<file path="src/rtl/io_timer_pkg.sv">
// io_timer_pkg: shared definitions for the io_timer block.
//   - register offsets within the 4-address window
//   - CTRL / STAT bit positions
//   - prescaler select encoding and its terminal-count function
package io_timer_pkg;

  localparam logic [1:0] REG_CTRL  = 2'd0;
  localparam logic [1:0] REG_COUNT = 2'd1;
  localparam logic [1:0] REG_CMP   = 2'd2;
  localparam logic [1:0] REG_STAT  = 2'd3;

  localparam int unsigned CTRL_EN     = 0;
  localparam int unsigned CTRL_CTC    = 1;
  localparam int unsigned CTRL_IE     = 2;
  localparam int unsigned CTRL_PS_LSB = 3;
  localparam int unsigned CTRL_PS_MSB = 4;
  localparam int unsigned CTRL_POL    = 5;

  localparam int unsigned STAT_OVF  = 0;
  localparam int unsigned STAT_CMPF = 1;

  typedef enum logic [1:0] {
    PS_DIV1    = 2'd0,
    PS_DIV8    = 2'd1,
    PS_DIV64   = 2'd2,
    PS_DIV1024 = 2'd3
  } ps_e;

  // Last prescaler value before a tick (divide ratio minus one).
  function automatic int unsigned ps_terminal(input ps_e ps);
    int unsigned term;
    term = 0;
    unique case (ps)
      PS_DIV1:    term = 0;
      PS_DIV8:    term = 7;
      PS_DIV64:   term = 63;
      PS_DIV1024: term = 1023;
    endcase
    return term;
  endfunction

endpackage

</file>
<file path="src/rtl/io_timer_prescaler.sv">
// io_timer_prescaler: free-running divider producing the counter tick.
//   clk, rst : clock, asynchronous active-high reset
//   en       : run enable; low holds the divider at 0
//   ps       : divide select (/1, /8, /64, /1024)
//   tick     : high for the one cycle the divider sits on its terminal value
module io_timer_prescaler
  import io_timer_pkg::*;
#(
  parameter int unsigned PRESCALE_W = 10
) (
  input  logic clk,
  input  logic rst,
  input  logic en,
  input  ps_e  ps,
  output logic tick
);

  logic [PRESCALE_W-1:0] cnt;
  logic [PRESCALE_W-1:0] term;

  assign term = PRESCALE_W'(ps_terminal(ps));
  // >= rather than == so that lowering PS below the current count still
  // wraps on the next compare instead of running to the top of the range.
  assign tick = en && (cnt >= term);

  always_ff @(posedge clk or posedge rst) begin
    if (rst) begin
      cnt <= '0;
    end else if (!en || tick) begin
      cnt <= '0;
    end else begin
      cnt <= cnt + PRESCALE_W'(1);
    end
  end

endmodule

</file>
<file path="src/rtl/io_timer.sv">
// io_timer: memory-mapped 8-bit timer/counter on the CPU IO bus.
//   clk, reset     : clock, asynchronous active-high reset
//   address        : CPU bus address; block decodes BASE_ADDR+0..3
//   din            : CPU write data
//   write_en       : CPU write strobe
//   read_en        : CPU read strobe
//   dout           : registered read data, 0 when not addressed last cycle
//   interrupt      : level IRQ, IE && (OVF || CMPF)
//   interrupt_clr  : one-cycle clear pulse, clears OVF and CMPF
//   pwm_out        : registered PWM output (only with IO_TIMER_PWM_EN)
// Registers: 0 CTRL {POL,PS[1:0],IE,CTC,EN}, 1 COUNT, 2 CMP, 3 STAT {CMPF,OVF} (W1C).
// Build option: define IO_TIMER_PWM_EN to add pwm_out and CTRL[5] (POL).
module io_timer
  import io_timer_pkg::*;
#(
  parameter logic [15:0] BASE_ADDR  = 16'h1010,
  parameter int unsigned PRESCALE_W = 10
) (
  input  logic        clk,
  input  logic        reset,
  input  logic [15:0] address,
  input  logic [7:0]  din,
  input  logic        write_en,
  input  logic        read_en,
  output logic [7:0]  dout,
  output logic        interrupt,
  input  logic        interrupt_clr
`ifdef IO_TIMER_PWM_EN
  ,
  output logic        pwm_out
`endif
);

`ifdef IO_TIMER_PWM_EN
  localparam logic [7:0] CTRL_WMASK = 8'h3F;
`else
  localparam logic [7:0] CTRL_WMASK = 8'h1F;
`endif

  logic [7:0] ctrl;
  logic [7:0] count;
  logic [7:0] cmp;
  logic       ovf;
  logic       cmpf;

  logic       hit;
  logic [1:0] offset;
  logic       wr_ctrl, wr_count, wr_cmp, wr_stat;
  logic       tick, tick_eff, match;
  logic       ovf_set, cmpf_set, ovf_clr, cmpf_clr;
  logic [7:0] rd_data;

  assign hit    = address[15:2] == BASE_ADDR[15:2];
  assign offset = address[1:0];

  always_comb begin
    wr_ctrl  = 1'b0;
    wr_count = 1'b0;
    wr_cmp   = 1'b0;
    wr_stat  = 1'b0;
    if (write_en && hit) begin
      unique case (offset)
        REG_CTRL:  wr_ctrl  = 1'b1;
        REG_COUNT: wr_count = 1'b1;
        REG_CMP:   wr_cmp   = 1'b1;
        REG_STAT:  wr_stat  = 1'b1;
      endcase
    end
  end

  io_timer_prescaler #(
    .PRESCALE_W(PRESCALE_W)
  ) u_prescaler (
    .clk (clk),
    .rst (reset),
    .en  (ctrl[CTRL_EN]),
    .ps  (ps_e'(ctrl[CTRL_PS_MSB:CTRL_PS_LSB])),
    .tick(tick)
  );

  // A CPU write to COUNT swallows a coincident tick, including its flag sets.
  assign tick_eff = tick && !wr_count;
  assign match    = count == cmp;
  assign cmpf_set = tick_eff && match;
  assign ovf_set  = tick_eff && !(ctrl[CTRL_CTC] && match) && (count == 8'hFF);
  assign ovf_clr  = (wr_stat && din[STAT_OVF]) || interrupt_clr;
  assign cmpf_clr = (wr_stat && din[STAT_CMPF]) || interrupt_clr;

  always_ff @(posedge clk or posedge reset) begin
    if (reset) begin
      ctrl <= '0;
      cmp  <= '0;
    end else begin
      if (wr_ctrl) ctrl <= din & CTRL_WMASK;
      if (wr_cmp)  cmp  <= din;
    end
  end

  always_ff @(posedge clk or posedge reset) begin
    if (reset) begin
      count <= '0;
    end else if (wr_count) begin
      count <= din;
    end else if (tick) begin
      if (ctrl[CTRL_CTC] && match) count <= '0;
      else                         count <= count + 8'd1;
    end
  end

  // Hardware set dominates any clear in the same cycle.
  always_ff @(posedge clk or posedge reset) begin
    if (reset) begin
      ovf  <= 1'b0;
      cmpf <= 1'b0;
    end else begin
      ovf  <= ovf_set  || (ovf  && !ovf_clr);
      cmpf <= cmpf_set || (cmpf && !cmpf_clr);
    end
  end

  always_comb begin
    rd_data = '0;
    unique case (offset)
      REG_CTRL:  rd_data = ctrl;
      REG_COUNT: rd_data = count;
      REG_CMP:   rd_data = cmp;
      REG_STAT:  rd_data = {6'b0, cmpf, ovf};
    endcase
  end

  always_ff @(posedge clk or posedge reset) begin
    if (reset) begin
      dout <= '0;
    end else if (read_en && hit) begin
      dout <= rd_data;
    end else begin
      dout <= '0;
    end
  end

  assign interrupt = ctrl[CTRL_IE] && (ovf || cmpf);

`ifdef IO_TIMER_PWM_EN
  always_ff @(posedge clk or posedge reset) begin
    if (reset) begin
      pwm_out <= 1'b0;
    end else begin
      pwm_out <= ((count < cmp) && ctrl[CTRL_EN]) ^ ctrl[CTRL_POL];
    end
  end
`endif

endmodule

</file>
<file path="config.mk">
export PLATFORM = asap7
export DESIGN_NAME = io_timer
export DESIGN_NICKNAME = d
export VERILOG_FILES = /design/src/rtl/io_timer_pkg.sv /design/src/rtl/io_timer_prescaler.sv /design/src/rtl/io_timer.sv
export SDC_FILE = /design/constraint.sdc
export NUM_CORES = 1
export LEC_CHECK = 0
export BUFFER_PORTS_ARGS = -buffer_cell BUFx2_ASAP7_75t_R
export CAP_MARGIN = 5
export CORE_MARGIN = 1
export CORE_UTILIZATION = 62
export CORNER = TC
export CTS_CLUSTER_SIZE = 16
export DETAILED_ROUTE_END_ITERATION = 16
export PLACE_DENSITY_LB_ADDON = 0.1
export SLEW_MARGIN = 15
export SYNTH_ARGS = -nofsm -noshare
export SYNTH_HDL_FRONTEND = slang
export SYNTH_SLANG_ARGS = --single-unit
</file>
<file path="constraint.sdc">
# times in ps, capacitances in fF
create_clock -name clk -period 818 [get_ports clk]
set_clock_uncertainty 15 [all_clocks]
set_input_delay 40.9 -clock clk [delete_from_list [all_inputs] [get_ports clk]]
set_output_delay 40.9 -clock clk [all_outputs]
set_load 5 [all_outputs]
</file>
# == After elaboration in Yosys (flattened, before gate mapping) ==
# Index checks and enable logic that the tools add are counted.
# totals
elab_cells,61
input_bits,29
out_inout_bits,9
reg_bits,41
# classes
muxes,15
n_addsub,2
reduce_logical,27
n_eq_ne,9
magnitude_cmp,1
# op_table
op,count
10-bit one-hot mux with 4 select lines,1
8-bit 2-to-1 mux,4
8-bit one-hot mux with 4 select lines,1
"14-bit by 11-bit equality test with 1-bit output, second input constant",1
1-bit logical AND,13
"10-bit by 1-bit adder with 10-bit output, second input constant",1
10-bit greater-or-equal comparator,1
10-bit 2-to-1 mux,1
"8-bit by 1-bit adder with 8-bit output, second input constant",1
"2-bit equality test, second input constant",4
8-bit equality test,1
"8-bit equality test, second input constant",1
1-bit 2-to-1 mux,8
1-bit logical OR,6
1-bit zero test,5
"2-bit by 1-bit equality test with 1-bit output, second input constant",2
2-bit zero test,2
2-bit nonzero test,1

# == Logic depth before layout (Yosys ltp) ==
# Gate-level depths: netlist of run 1.
# depth
word_depth,8
ltp_mapped,8
depth_no_buf,5

# == Hierarchy ==
# A second synthesis of run 1 with hierarchy kept.
# hier_totals
cells_unflattened,254
area_unflattened_um2,36.450
# modules_own_cells
module,seq_area_each_um2,cells_per_inst,instances,area_per_inst_um2
io_timer,11.751,201,1,27.789
io_timer_prescaler,3.791,53,1,8.661

# == Worst setup path before layout of run 1 ==
# Ideal clock, no wire load.
# synth_timing
kind,flip-flop to flip-flop
start,register u_prescaler.cnt[0]
end,register count[7]
setup_slack_ps,495.0
t_arrival_ps,299.3
path_stages_with_launch,6
period_less_slack_ps,323.0
n_path_buf,0
required_ps,794.4
setup_time_ps,8.6
path_cell_list,DFFASRHQNx1 > OR4x1 > OR3x1 > OA33x2 > AO33x2 > AO221x2
# synth_between
elab_chain_len,3
# synth_lines
element,line,text
start: declaration,io_timer_prescaler.sv:18,logic [PRESCALE_W-1:0] cnt;
start signal: assignment,io_timer_prescaler.sv:32,cnt <= cnt + PRESCALE_W'(1);
10-bit greater-or-equal comparator,io_timer_prescaler.sv:24,assign tick = en && (cnt >= term);
1-bit logical AND,io_timer_prescaler.sv:24,
2-bit nonzero test (no source line),--,
end signal: assignment,io_timer.sv:103,count <= din;
end signal: assignment,io_timer.sv:106,else count <= count + 8'd1;
end: declaration,io_timer.sv:41,logic [7:0] count;
# No other way between the ends.
# A chain may end at the register's enable or synchronous reset.

# == Final worst setup path of run 1 ==
# Same ends and word-level chain as after synthesis.

==> impl_metrics.tcl, run 1 <==
set metrics [dict create \
    ys_seq_area_share_pct 44.1 \
    startpoint_type "flop" \
    holdBufCountCts 9 \
    tightestPinTransition_ps 148 \
    finalSetupTns_ps 0 \
    wl_um 692 \
    postSynthRegisterBits 41 \
    overflow 0 \
    diodes 0 \
    io_buffers 37 \
    grt_pass1_wl_mm 1.12 \
    max_slew_margin_pct 53.8 \
    final_common_cell "BUFx2" \
    firstDrtPassIters 4 \
    cts-resized-gates 0 \
    h-tree-depth 2 \
    power_density_mw_per_mm2 2650 \
    endpoint_kind "flop" \
    ant_nets 0 \
    dpl.hpwl_um 514 \
    die_h_um 9.54 \
    reg2reg_from "u_prescaler.cnt[0]" \
    fin_crit_ps 350 \
    die_x_um 9.54 \
    hold_class "input pin to asynchronous set/reset pin" \
    path_class "flop to flop" \
    synth_comb_area_leader "simple AND/OR/NAND/NOR gates" \
    num_rows 27 \
    finalMaxSlewViolations 0 \
    synth_compound_area_share_pct 20.4 \
    cts_tree "built" \
    root_buffer "BUFx2" \
    crit_path_max_fanout 8 \
    synth_warnings 1 \
    insertion_delay_ps 54 \
    wl_per_cell_um 1.80 \
    setup_violations 0 \
    core_um2 54.7 \
    syn_to_final_growth_pct 19.6 \
    gp_routability_congestion 0.548 \
    yosysUniqueCellTypes 34 \
    nets 358 \
    io_pins 38 \
    p_leak_nw 33.7 \
    synth-simple-area-share_pct 25.1 \
    worstPathRequired_ps 839 \
    final_cell_mix "BUFx2, DFFASRHQNx1, TIEHIx1, INVx1, NAND2x1" \
    fill_cells 299 \
    synthCells 243 \
    grt_pass1_vias 2296 \
    grt_max_degree 42 \
    num_vias 2667 \
    drt_iter0_drc 76 \
    clk_pin_slew_ps 37 \
    vias_per_cell 6.95 \
    synthAdderAreaFrac_pct 0 \
    maxCapViolations 0 \
    fin_ws_ps 468 \
    yosys.area_share.xor_xnor_pct 4.55 \
    synth.avg_cell_area_um2 0.145 \
    grt_util_all_layers_pct 9.80 \
    status "finished, final reports clean" \
    cts_sinks 41 \
    netlist_area_um2 35.2 \
    drcViolationCount 0 \
    crit_start "u_prescaler.cnt[0]" \
    hold_viol 0 \
    drive_gt1_share_pct 37.9 \
    pre_cts_ws_ps 468 \
    clock_path_buffers 2 \
    fin_crit_sh_pct 42.8 \
    rsz0062_at_grt "false" \
    initial_core_util_pct 64.4 \
    numCtsBuffers 5 \
    postCtsSetupBuffers 0 \
    die_area_um2 91.0 \
    clock.fmax_mhz 2850 \
    ir_drop_v 0.000902 \
    crit_arrival_ps 372 \
]
## synthesized netlist by cell type
cell type    instances  area share [%]
AND5x1               1            0.33
INVx1               30             3.7
BUFx6f               1            0.41
OA31x2               1            0.62
AO21x1               1            0.25
NOR2x1               7             1.7
TIEHIx1              1            0.12
AND2x2              13             3.2
AO221x1              3             1.2
AOI21x1              1            0.33
OAI22x1              5             2.1
BUFx2                4            0.83
BUFx3                3            0.75
OAI21x1              3            0.99
OA22x2               1            0.41
NAND2x2              1            0.41
AO22x1               3             1.1
OR4x1               10             2.9
OA211x2              6             2.0
OA33x2               1            0.41
OR5x1                2            0.66
AO221x2              5             2.3
NOR3x1               1            0.46
DFFASRHQNx1         41              44
AND4x1               4             1.2
OR4x2                1            0.33
XOR2x2              10             4.6
AND3x1              16             4.0
NAND2x1             25             6.2
AOI211x1             1            0.50
OR3x1               10             2.5
AO33x2               5             2.1
OA21x2              21             6.1
OR2x2                5             1.2
## state kept, by name, indices dropped and copies added (netlist names)
register	count
cmp	8
ovf	1
dout	8
u_prescaler.cnt	10
cmpf	1
ctrl	5
count	8
## stage by stage
| step | hold WS [ps] | area [um^2] | power [mW] | cells | util, % |
|---|---|---|---|---|---|
| 2_1_floorplan | 36.6 | 37.0 | 0.0713 | 283 | - |
| 3_3_place_gp | 51.7 | 40.6 | 0.0753 | 367 | 74.3 |
| 3_5_place_dp | 51.9 | 40.6 | 0.0756 | 367 | 74.3 |
| 4_1_cts | 5.51 | 42.1 | 0.111 | 384 | 77.0 |
| 5_1_grt | 2.63 | 42.1 | 0.114 | 384 | 77.0 |
| 6_report | 3.51 | 42.1 | 0.112 | 384 | 77.0 |
## path summary, 6_finish.rpt
kind	to	slack (ps)	depth (start not counted)
min in group clk	cmp[5]	5	3
worst min register to register	u_prescaler.cnt[9]	50	1
worst max-delay path	count[7]	468	5
worst max register to register	count[7]	468	5
worst min-delay path	u_prescaler.cnt[2]	4	3
max in group asynchronous	count[4]	745	3
## cell families after synthesis
group	count (synthesis)
xor+xnor	10
buf+inv	38
other cells	1
compound gates	57
simple gates	96
flops	41
## power breakdown
part	switching [mW]	leakage, nW	internal [mW]
combinational	0.00926	25.3	0.0102
clock	0.0191	1.02	0.0176
sequential	0.00460	7.38	0.0507
## layer usage
metal  part of all wire (%)  routed length (um)  vias to the layer above  track usage (%)
M1                        -                   -                      994                -
M2                       35                 245                     1415             23.9
M3                       49                 336                      234             19.0
M4                       13                  93                       24             2.89
M5                      2.3                  16                        0             2.26
M6                        0                   0                        0                0
M7                        0                   0                        -                0
## cell type report
class,count,area [um^2],area share (%)
Sequential cell,41,15.5,36.9
Multi-Input combinational cell,163,17.6,41.8
Clock buffer,8,0.846,2.01
Inverter,30,1.31,3.11
Tap cell,54,1.57,3.74
Tie cell,41,1.79,4.26
Timing Repair Buffer,47,3.44,8.17
## critical path, cell delays in order, from the launching register on
cell	delay (ps)
DFFASRHQNx1	82
OR4x1	55
OR3x1	51
OAI22x1	26
AND4x1	60
AO221x2	43
Note: power is estimated with default switching activity, not from simulation.
==> run 2: changes to the inputs <==
--- a/config.mk
+++ b/config.mk
@@ -8,7 +8,7 @@
 export BUFFER_PORTS_ARGS = -buffer_cell BUFx2_ASAP7_75t_R
 export CAP_MARGIN = 5
 export CORE_MARGIN = 1
-export CORE_UTILIZATION = 62
+export CORE_UTILIZATION = 52
 export CORNER = TC
 export CTS_CLUSTER_SIZE = 16
 export DETAILED_ROUTE_END_ITERATION = 16
==> constraint.sdc (replaced) <==
# times in ps, capacitances in fF
create_clock -name clk -period 280 [get_ports clk]
set_clock_uncertainty 15 [all_clocks]
set_input_delay 14 -clock clk [delete_from_list [all_inputs] [get_ports clk]]
set_output_delay 14 -clock clk [all_outputs]
set_load 5 [all_outputs]
==> impl_metrics.tcl, run 2 (synthesis gave the netlist of run 1 again) <==
set metrics [dict create \
    status "complete, but fails checks" \
    violations "setup timing" \
    num_vias 2957 \
    path_class "flop to flop" \
    worst_path_max_delay_cell "DFFASRHQNx1" \
    power_switching_share_pct 30.7 \
    rsz0062_at_grt "true" \
    worstPathRequired_ps 315 \
    io_pins 38 \
    switchingPower_mw 0.102 \
    endpoint_kind "flop" \
    wl_per_cell_um 1.64 \
    crit_path_max_fanout 6 \
    p_leak_nw 46.9 \
    die_h_um 10.2 \
    io_buffers 37 \
    drive_gt1_share_pct 51.1 \
    critPathTopFamily "compound AO/OA/AOI/OAI gates" \
    dpl.hpwl_um 563 \
    hold_viol 0 \
    p_int_mw 0.231 \
    final_cell_mix "BUFx2, BUFx3, DFFASRHQNx1, TIEHIx1, INVx1" \
    crit_path_cell_trace "BUFx3 -> OR3x1 -> OA21x2 -> OA33x2 -> AO33x2 -> AO221x2" \
    ir_drop_v 0.00204 \
    grt_max_degree 42 \
    crit_buf_inv 1 \
    crit_arrival_ps 343 \
    dp_cells 413 \
    clock.fmax_mhz 3240 \
    cts_tree "built" \
    grt_pass1_wl_mm 1.24 \
    fin_ws_ps -28.3 \
    overflow 0 \
    clk_pin_slew_ps 38 \
    max_slew_margin_pct 59.0 \
    die_x_um 10.2 \
    ant_nets 0 \
    largest_reg_flops 10 \
    wl_m2_um 271 \
    vias_per_cell 6.30 \
    m4_length_um 105 \
    drcViolationCount 0 \
    final_common_cell "BUFx2" \
    core_um2 66.0 \
    pre_cts_ws_ps -24.3 \
    fin_crit_sh_pct 110 \
    die_area_um2 105 \
    multi_input_area_um2 17.9 \
    firstDrtPassIters 4 \
    final_core_utilization_pct 74.3 \
    power_density_mw_per_mm2 6790 \
    clock_path_buffers 2 \
    numCtsBuffers 5 \
    tightestPinTransition_ps 131 \
    cpPeakStageDelay_ps 68 \
    grt_pass1_vias 2694 \
    nets 437 \
    placed_area_um2 44.5 \
    cts_sinks 41 \
    holdWs_ps 2.31 \
    seqCellArea_um2 15.5 \
    totalPowerFinal_mw 0.333 \
    maxCapViolations 0 \
    finalMaxSlewViolations 0 \
    combPwrFrac_pct 25.3 \
    fill_cells 344 \
    largest_register "u_prescaler.cnt" \
    grt_util_all_layers_pct 9.57 \
    power_frac_clock_pct 27.4 \
    fin_crit_ps 308 \
    stdcell_area_um2 49.1 \
    finalSetupTns_ps -241 \
    drt_iter0_drc 98 \
    wl_um 770 \
    root_buffer "BUFx2" \
    insertion_delay_ps 55 \
    setup_violations 13 \
    wl_m3_um 368 \
    seqPwrFrac_pct 47.4 \
    diodes 0 \
    syn_to_final_growth_pct 39.3 \
    gp_routability_congestion 0.549 \
    fin_cells 469 \
    hold_class "input pin to flop" \
    num_rows 30 \
    initial_core_util_pct 53.3 \
    h-tree-depth 2 \
    startpoint_type "flop" \
]
==> run 2: cell types whose count changed in the layout (fill, tap and decap cells not counted), moves of 2 or more <==
| cell | delta |
|---|---|
| BUFx3 | +45 |
| BUFx2 | +31 |
| AND2x4 | +2 |
| BUFx6f | +3 |
| AND2x2 | -2 |
| BUFx10 | -2 |
| OR3x2 | +3 |
| OR3x1 | -3 |
==> run 2: cell type report <==
cell class              instances  share of cell area (%)
tie cells                      41                    3.66
clock buffers                   7                    1.25
multi-input cells             163                    36.5
clock inverters                 1                   0.149
flip-flops and latches         41                    31.7
inverters                      30                    2.67
well taps                      60                    3.57
repair buffers                126                    20.5
==> run 2: what timing repair did <==
item                                   4_1_cts  5_1_grt
gates resized for setup                      4        3
setup buffers                                7        1
setup endpoints to repair                   13       18
hold buffers                                39        1
pin swaps                                    5        3
endpoints found under the hold margin       72        1
==> run 2: worst reg2reg max path, stage by stage (launching register included) <==
cell and delay, ps:
DFFASRHQNx1 68, BUFx3 24, OR3x1 36, OA21x2 32, OA33x2 50, AO33x2 45
AO221x2 35
==> run 2: worst paths after layout <==
kind	to	depth (start not counted)	slack, ps	startpoint
max in group asynchronous	count[1]	5	197	reset
min	ctrl[0]	4	2	din[0]
min in group asynchronous	u_prescaler.cnt[4]	5	10	reset
min reg2reg	ctrl[3]	2	55	ctrl[3]
max reg2reg	count[5]	6	-28	u_prescaler.cnt[1]
max	count[5]	6	-28	u_prescaler.cnt[1]
==> run 2: per-layer routing <==
metal  GRT usage, %  share of wire, %
M3             18.2                48
M2             23.1                35
M4             2.84                14
M6                0                 0
M5             2.75               3.2
M7                0                 0
==> run 2: power by group through the flow <==
stage | clock (mW) | sequential [mW] | combinational, mW
after floorplan | 0 | 0.165 | 0.0435
after global placement | 0 | 0.163 | 0.0670
after detailed placement | 0 | 0.163 | 0.0674
after CTS | 0.0918 | 0.157 | 0.0827
after global routing | 0.0967 | 0.158 | 0.0882
final | 0.0911 | 0.158 | 0.0842
==> run 3: changes to the inputs <==
--- a/config.mk
+++ b/config.mk
@@ -7,12 +7,14 @@
 export LEC_CHECK = 0
 export BUFFER_PORTS_ARGS = -buffer_cell BUFx2_ASAP7_75t_R
 export CAP_MARGIN = 5
+export CORE_ASPECT_RATIO = 2
 export CORE_MARGIN = 1
 export CORE_UTILIZATION = 52
 export CORNER = TC
 export CTS_CLUSTER_SIZE = 16
 export DETAILED_ROUTE_END_ITERATION = 16
 export PLACE_DENSITY_LB_ADDON = 0.1
+export RECOVER_POWER = 50
 export SLEW_MARGIN = 15
 export SYNTH_ARGS = -nofsm -noshare
 export SYNTH_HDL_FRONTEND = slang
==> impl_metrics.tcl, run 3 (synthesis gave the netlist of run 1 again) <==
set metrics [dict create \
    crit_arrival_ps 340 \
    rrSetupSlack_ps -24 \
    seqPwrFrac_pct 45.5 \
    reg2reg_from "u_prescaler.cnt[1]" \
    root_buffer "BUFx4" \
    io_buffers 37 \
    max_slew_margin_pct 43.2 \
    final_common_cell "BUFx2" \
    wl_per_cell_um 1.69 \
    combPwrFrac_pct 25.5 \
    num_vias 2909 \
    ir_drop_v 0.00787 \
    clock.fmax_mhz 3290 \
    die_h_um 13.6 \
    reg2reg_to "count[3]" \
    wl_m2_um 237 \
    wl_um 815 \
    totalPowerFinal_mw 0.346 \
    numCtsBuffers 5 \
    min_path_cells 5 \
    dpl.hpwl_um 630 \
    nets 426 \
    multi_input_area_um2 17.8 \
    path_class "flop to flop" \
    fill_cells 375 \
    io_pins 38 \
    tightestPinTransition_ps 182 \
    crit_buf_inv 0 \
    placed_area_um2 45.4 \
    routed.top_layer "M5" \
    finalMaxSlewViolations 0 \
    m4_length_um 56 \
    finalSetupTns_ps -152 \
    power_switching_share_pct 29.0 \
    fin_crit_sh_pct 109 \
    overflow 0 \
    num_rows 42 \
    initial_core_util_pct 53.8 \
    startpoint_type "flop" \
    power_frac_clock_pct 29.0 \
    worst_path_max_delay_cell "DFFASRHQNx1" \
    cpPeakStageDelay_ps 63 \
    drcViolationCount 0 \
    largest_register "u_prescaler.cnt" \
    pre_cts_ws_ps -19.3 \
    cts_tree "built" \
    stdcell_area_um2 48.9 \
    drt_iter0_drc 114 \
    hp-start "write_en" \
    final_cell_mix "BUFx2, BUFx3, DFFASRHQNx1, TIEHIx1, INVx1" \
    holdPathEnd "count[7]" \
    crit_path_max_fanout 7 \
    grt_pass1_wl_mm 1.32 \
    holdWs_ps 0.724 \
    hold_class "input pin to flop" \
    firstDrtPassIters 4 \
    rsz0062_at_grt "true" \
    seqCellArea_um2 15.5 \
    setup_violations 11 \
    status "complete, but fails checks" \
    syn_to_final_growth_pct 38.8 \
    fin_ws_ps -24.0 \
    grt_util_all_layers_pct 10.1 \
    core_um2 65.5 \
    fin_crit_ps 304 \
    cts_sinks 41 \
    h-tree-depth 2 \
    die_area_um2 107 \
    reg2regPathDepth 5 \
    grt_pass1_vias 2800 \
    worstPathRequired_ps 316 \
    ant_nets 0 \
    power_density_mw_per_mm2 7080 \
    clk_pin_slew_ps 23 \
    p_int_mw 0.246 \
    largest_reg_flops 10 \
    diodes 0 \
    grt_max_degree 42 \
    wl_m3_um 495 \
    critPathTopFamily "compound AO/OA/AOI/OAI gates" \
    gp_routability_congestion 0.558 \
    violations "setup timing" \
    clock_path_buffers 2 \
    hold_viol 0 \
    drive_gt1_share_pct 49.6 \
    vias_per_cell 6.05 \
    endpoint_kind "flop" \
    die_x_um 7.82 \
    maxCapViolations 0 \
    switchingPower_mw 0.100 \
    insertion_delay_ps 57 \
    crit_path_cell_trace "OR4x1 -> OR3x2 -> OA33x2 -> AO33x2 -> AO221x2" \
    p_leak_nw 45.4 \
]
==> run 3: cell types whose count changed in the layout (fill, tap and decap cells not counted), sizes merged <==
cell  delta
INV      -1
BUF     -11
==> run 3: worst max path at each step <==
| stage | start | to | slack [ps] | cells after the start |
|---|---|---|---|---|
| finish | u_prescaler.cnt[1] | count[3] | -24 | 5 |
| global route | u_prescaler.cnt[2] | count[3] | -27 | 6 |
| detailed placement | u_prescaler.cnt[1] | count[5] | -19 | 6 |
| global placement | u_prescaler.cnt[1] | count[5] | -18 | 6 |
| CTS | u_prescaler.cnt[0] | count[5] | -22 | 5 |
| floorplan | u_prescaler.cnt[0] | count[4] | -37 | 5 |
==> run 3: final cells by class <==
cell class	count	share of cell area, %
multi-input combinational	163	36.4
sequential	41	31.8
timing repair buffer	115	18.9
tap	84	5.01
tie	41	3.67
inverter	30	2.68
clock buffer	7	1.55
==> run 3: routing by layer <==
metal,track usage [%],vias up
M1,-,1129
M2,17.6,1604
M3,24.8,152
M4,2.32,24
M5,3.35,0
M6,0,0
M7,0,-
==> run 3: metrics by stage <==
step	instances	util (%)
2_1_floorplan	283	-
3_3_place_gp	440	69.3
3_5_place_dp	440	69.3
4_1_cts	475	73.7
5_1_grt	481	74.6
6_report	481	74.6
==> run 3: repair_timing <==
item | 4_1_cts | 5_1_grt
endpoints found under the setup margin | 10 | 13
gates resized for setup | 2 | 3
hold buffers | 27 | 2
pin swaps | 3 | 6
setup buffers | 1 | 4
hold endpoints to repair | 67 | 4
==> run 3: power by group through the flow <==
stage | Sequential, mW | Combinational (mW) | Clock, mW
after floorplan | 0.165 | 0.0435 | 0
after global placement | 0.162 | 0.0764 | 0
after detailed placement | 0.162 | 0.0774 | 0
after CTS | 0.158 | 0.0863 | 0.101
after global routing | 0.159 | 0.0920 | 0.106
final | 0.158 | 0.0882 | 0.100
==> run 3: tightest hold or removal path: stages <==
cell,delay (ps)
BUFx2,15
INVx1,8
OR4x1,15
INVx1,8
AO221x2,30
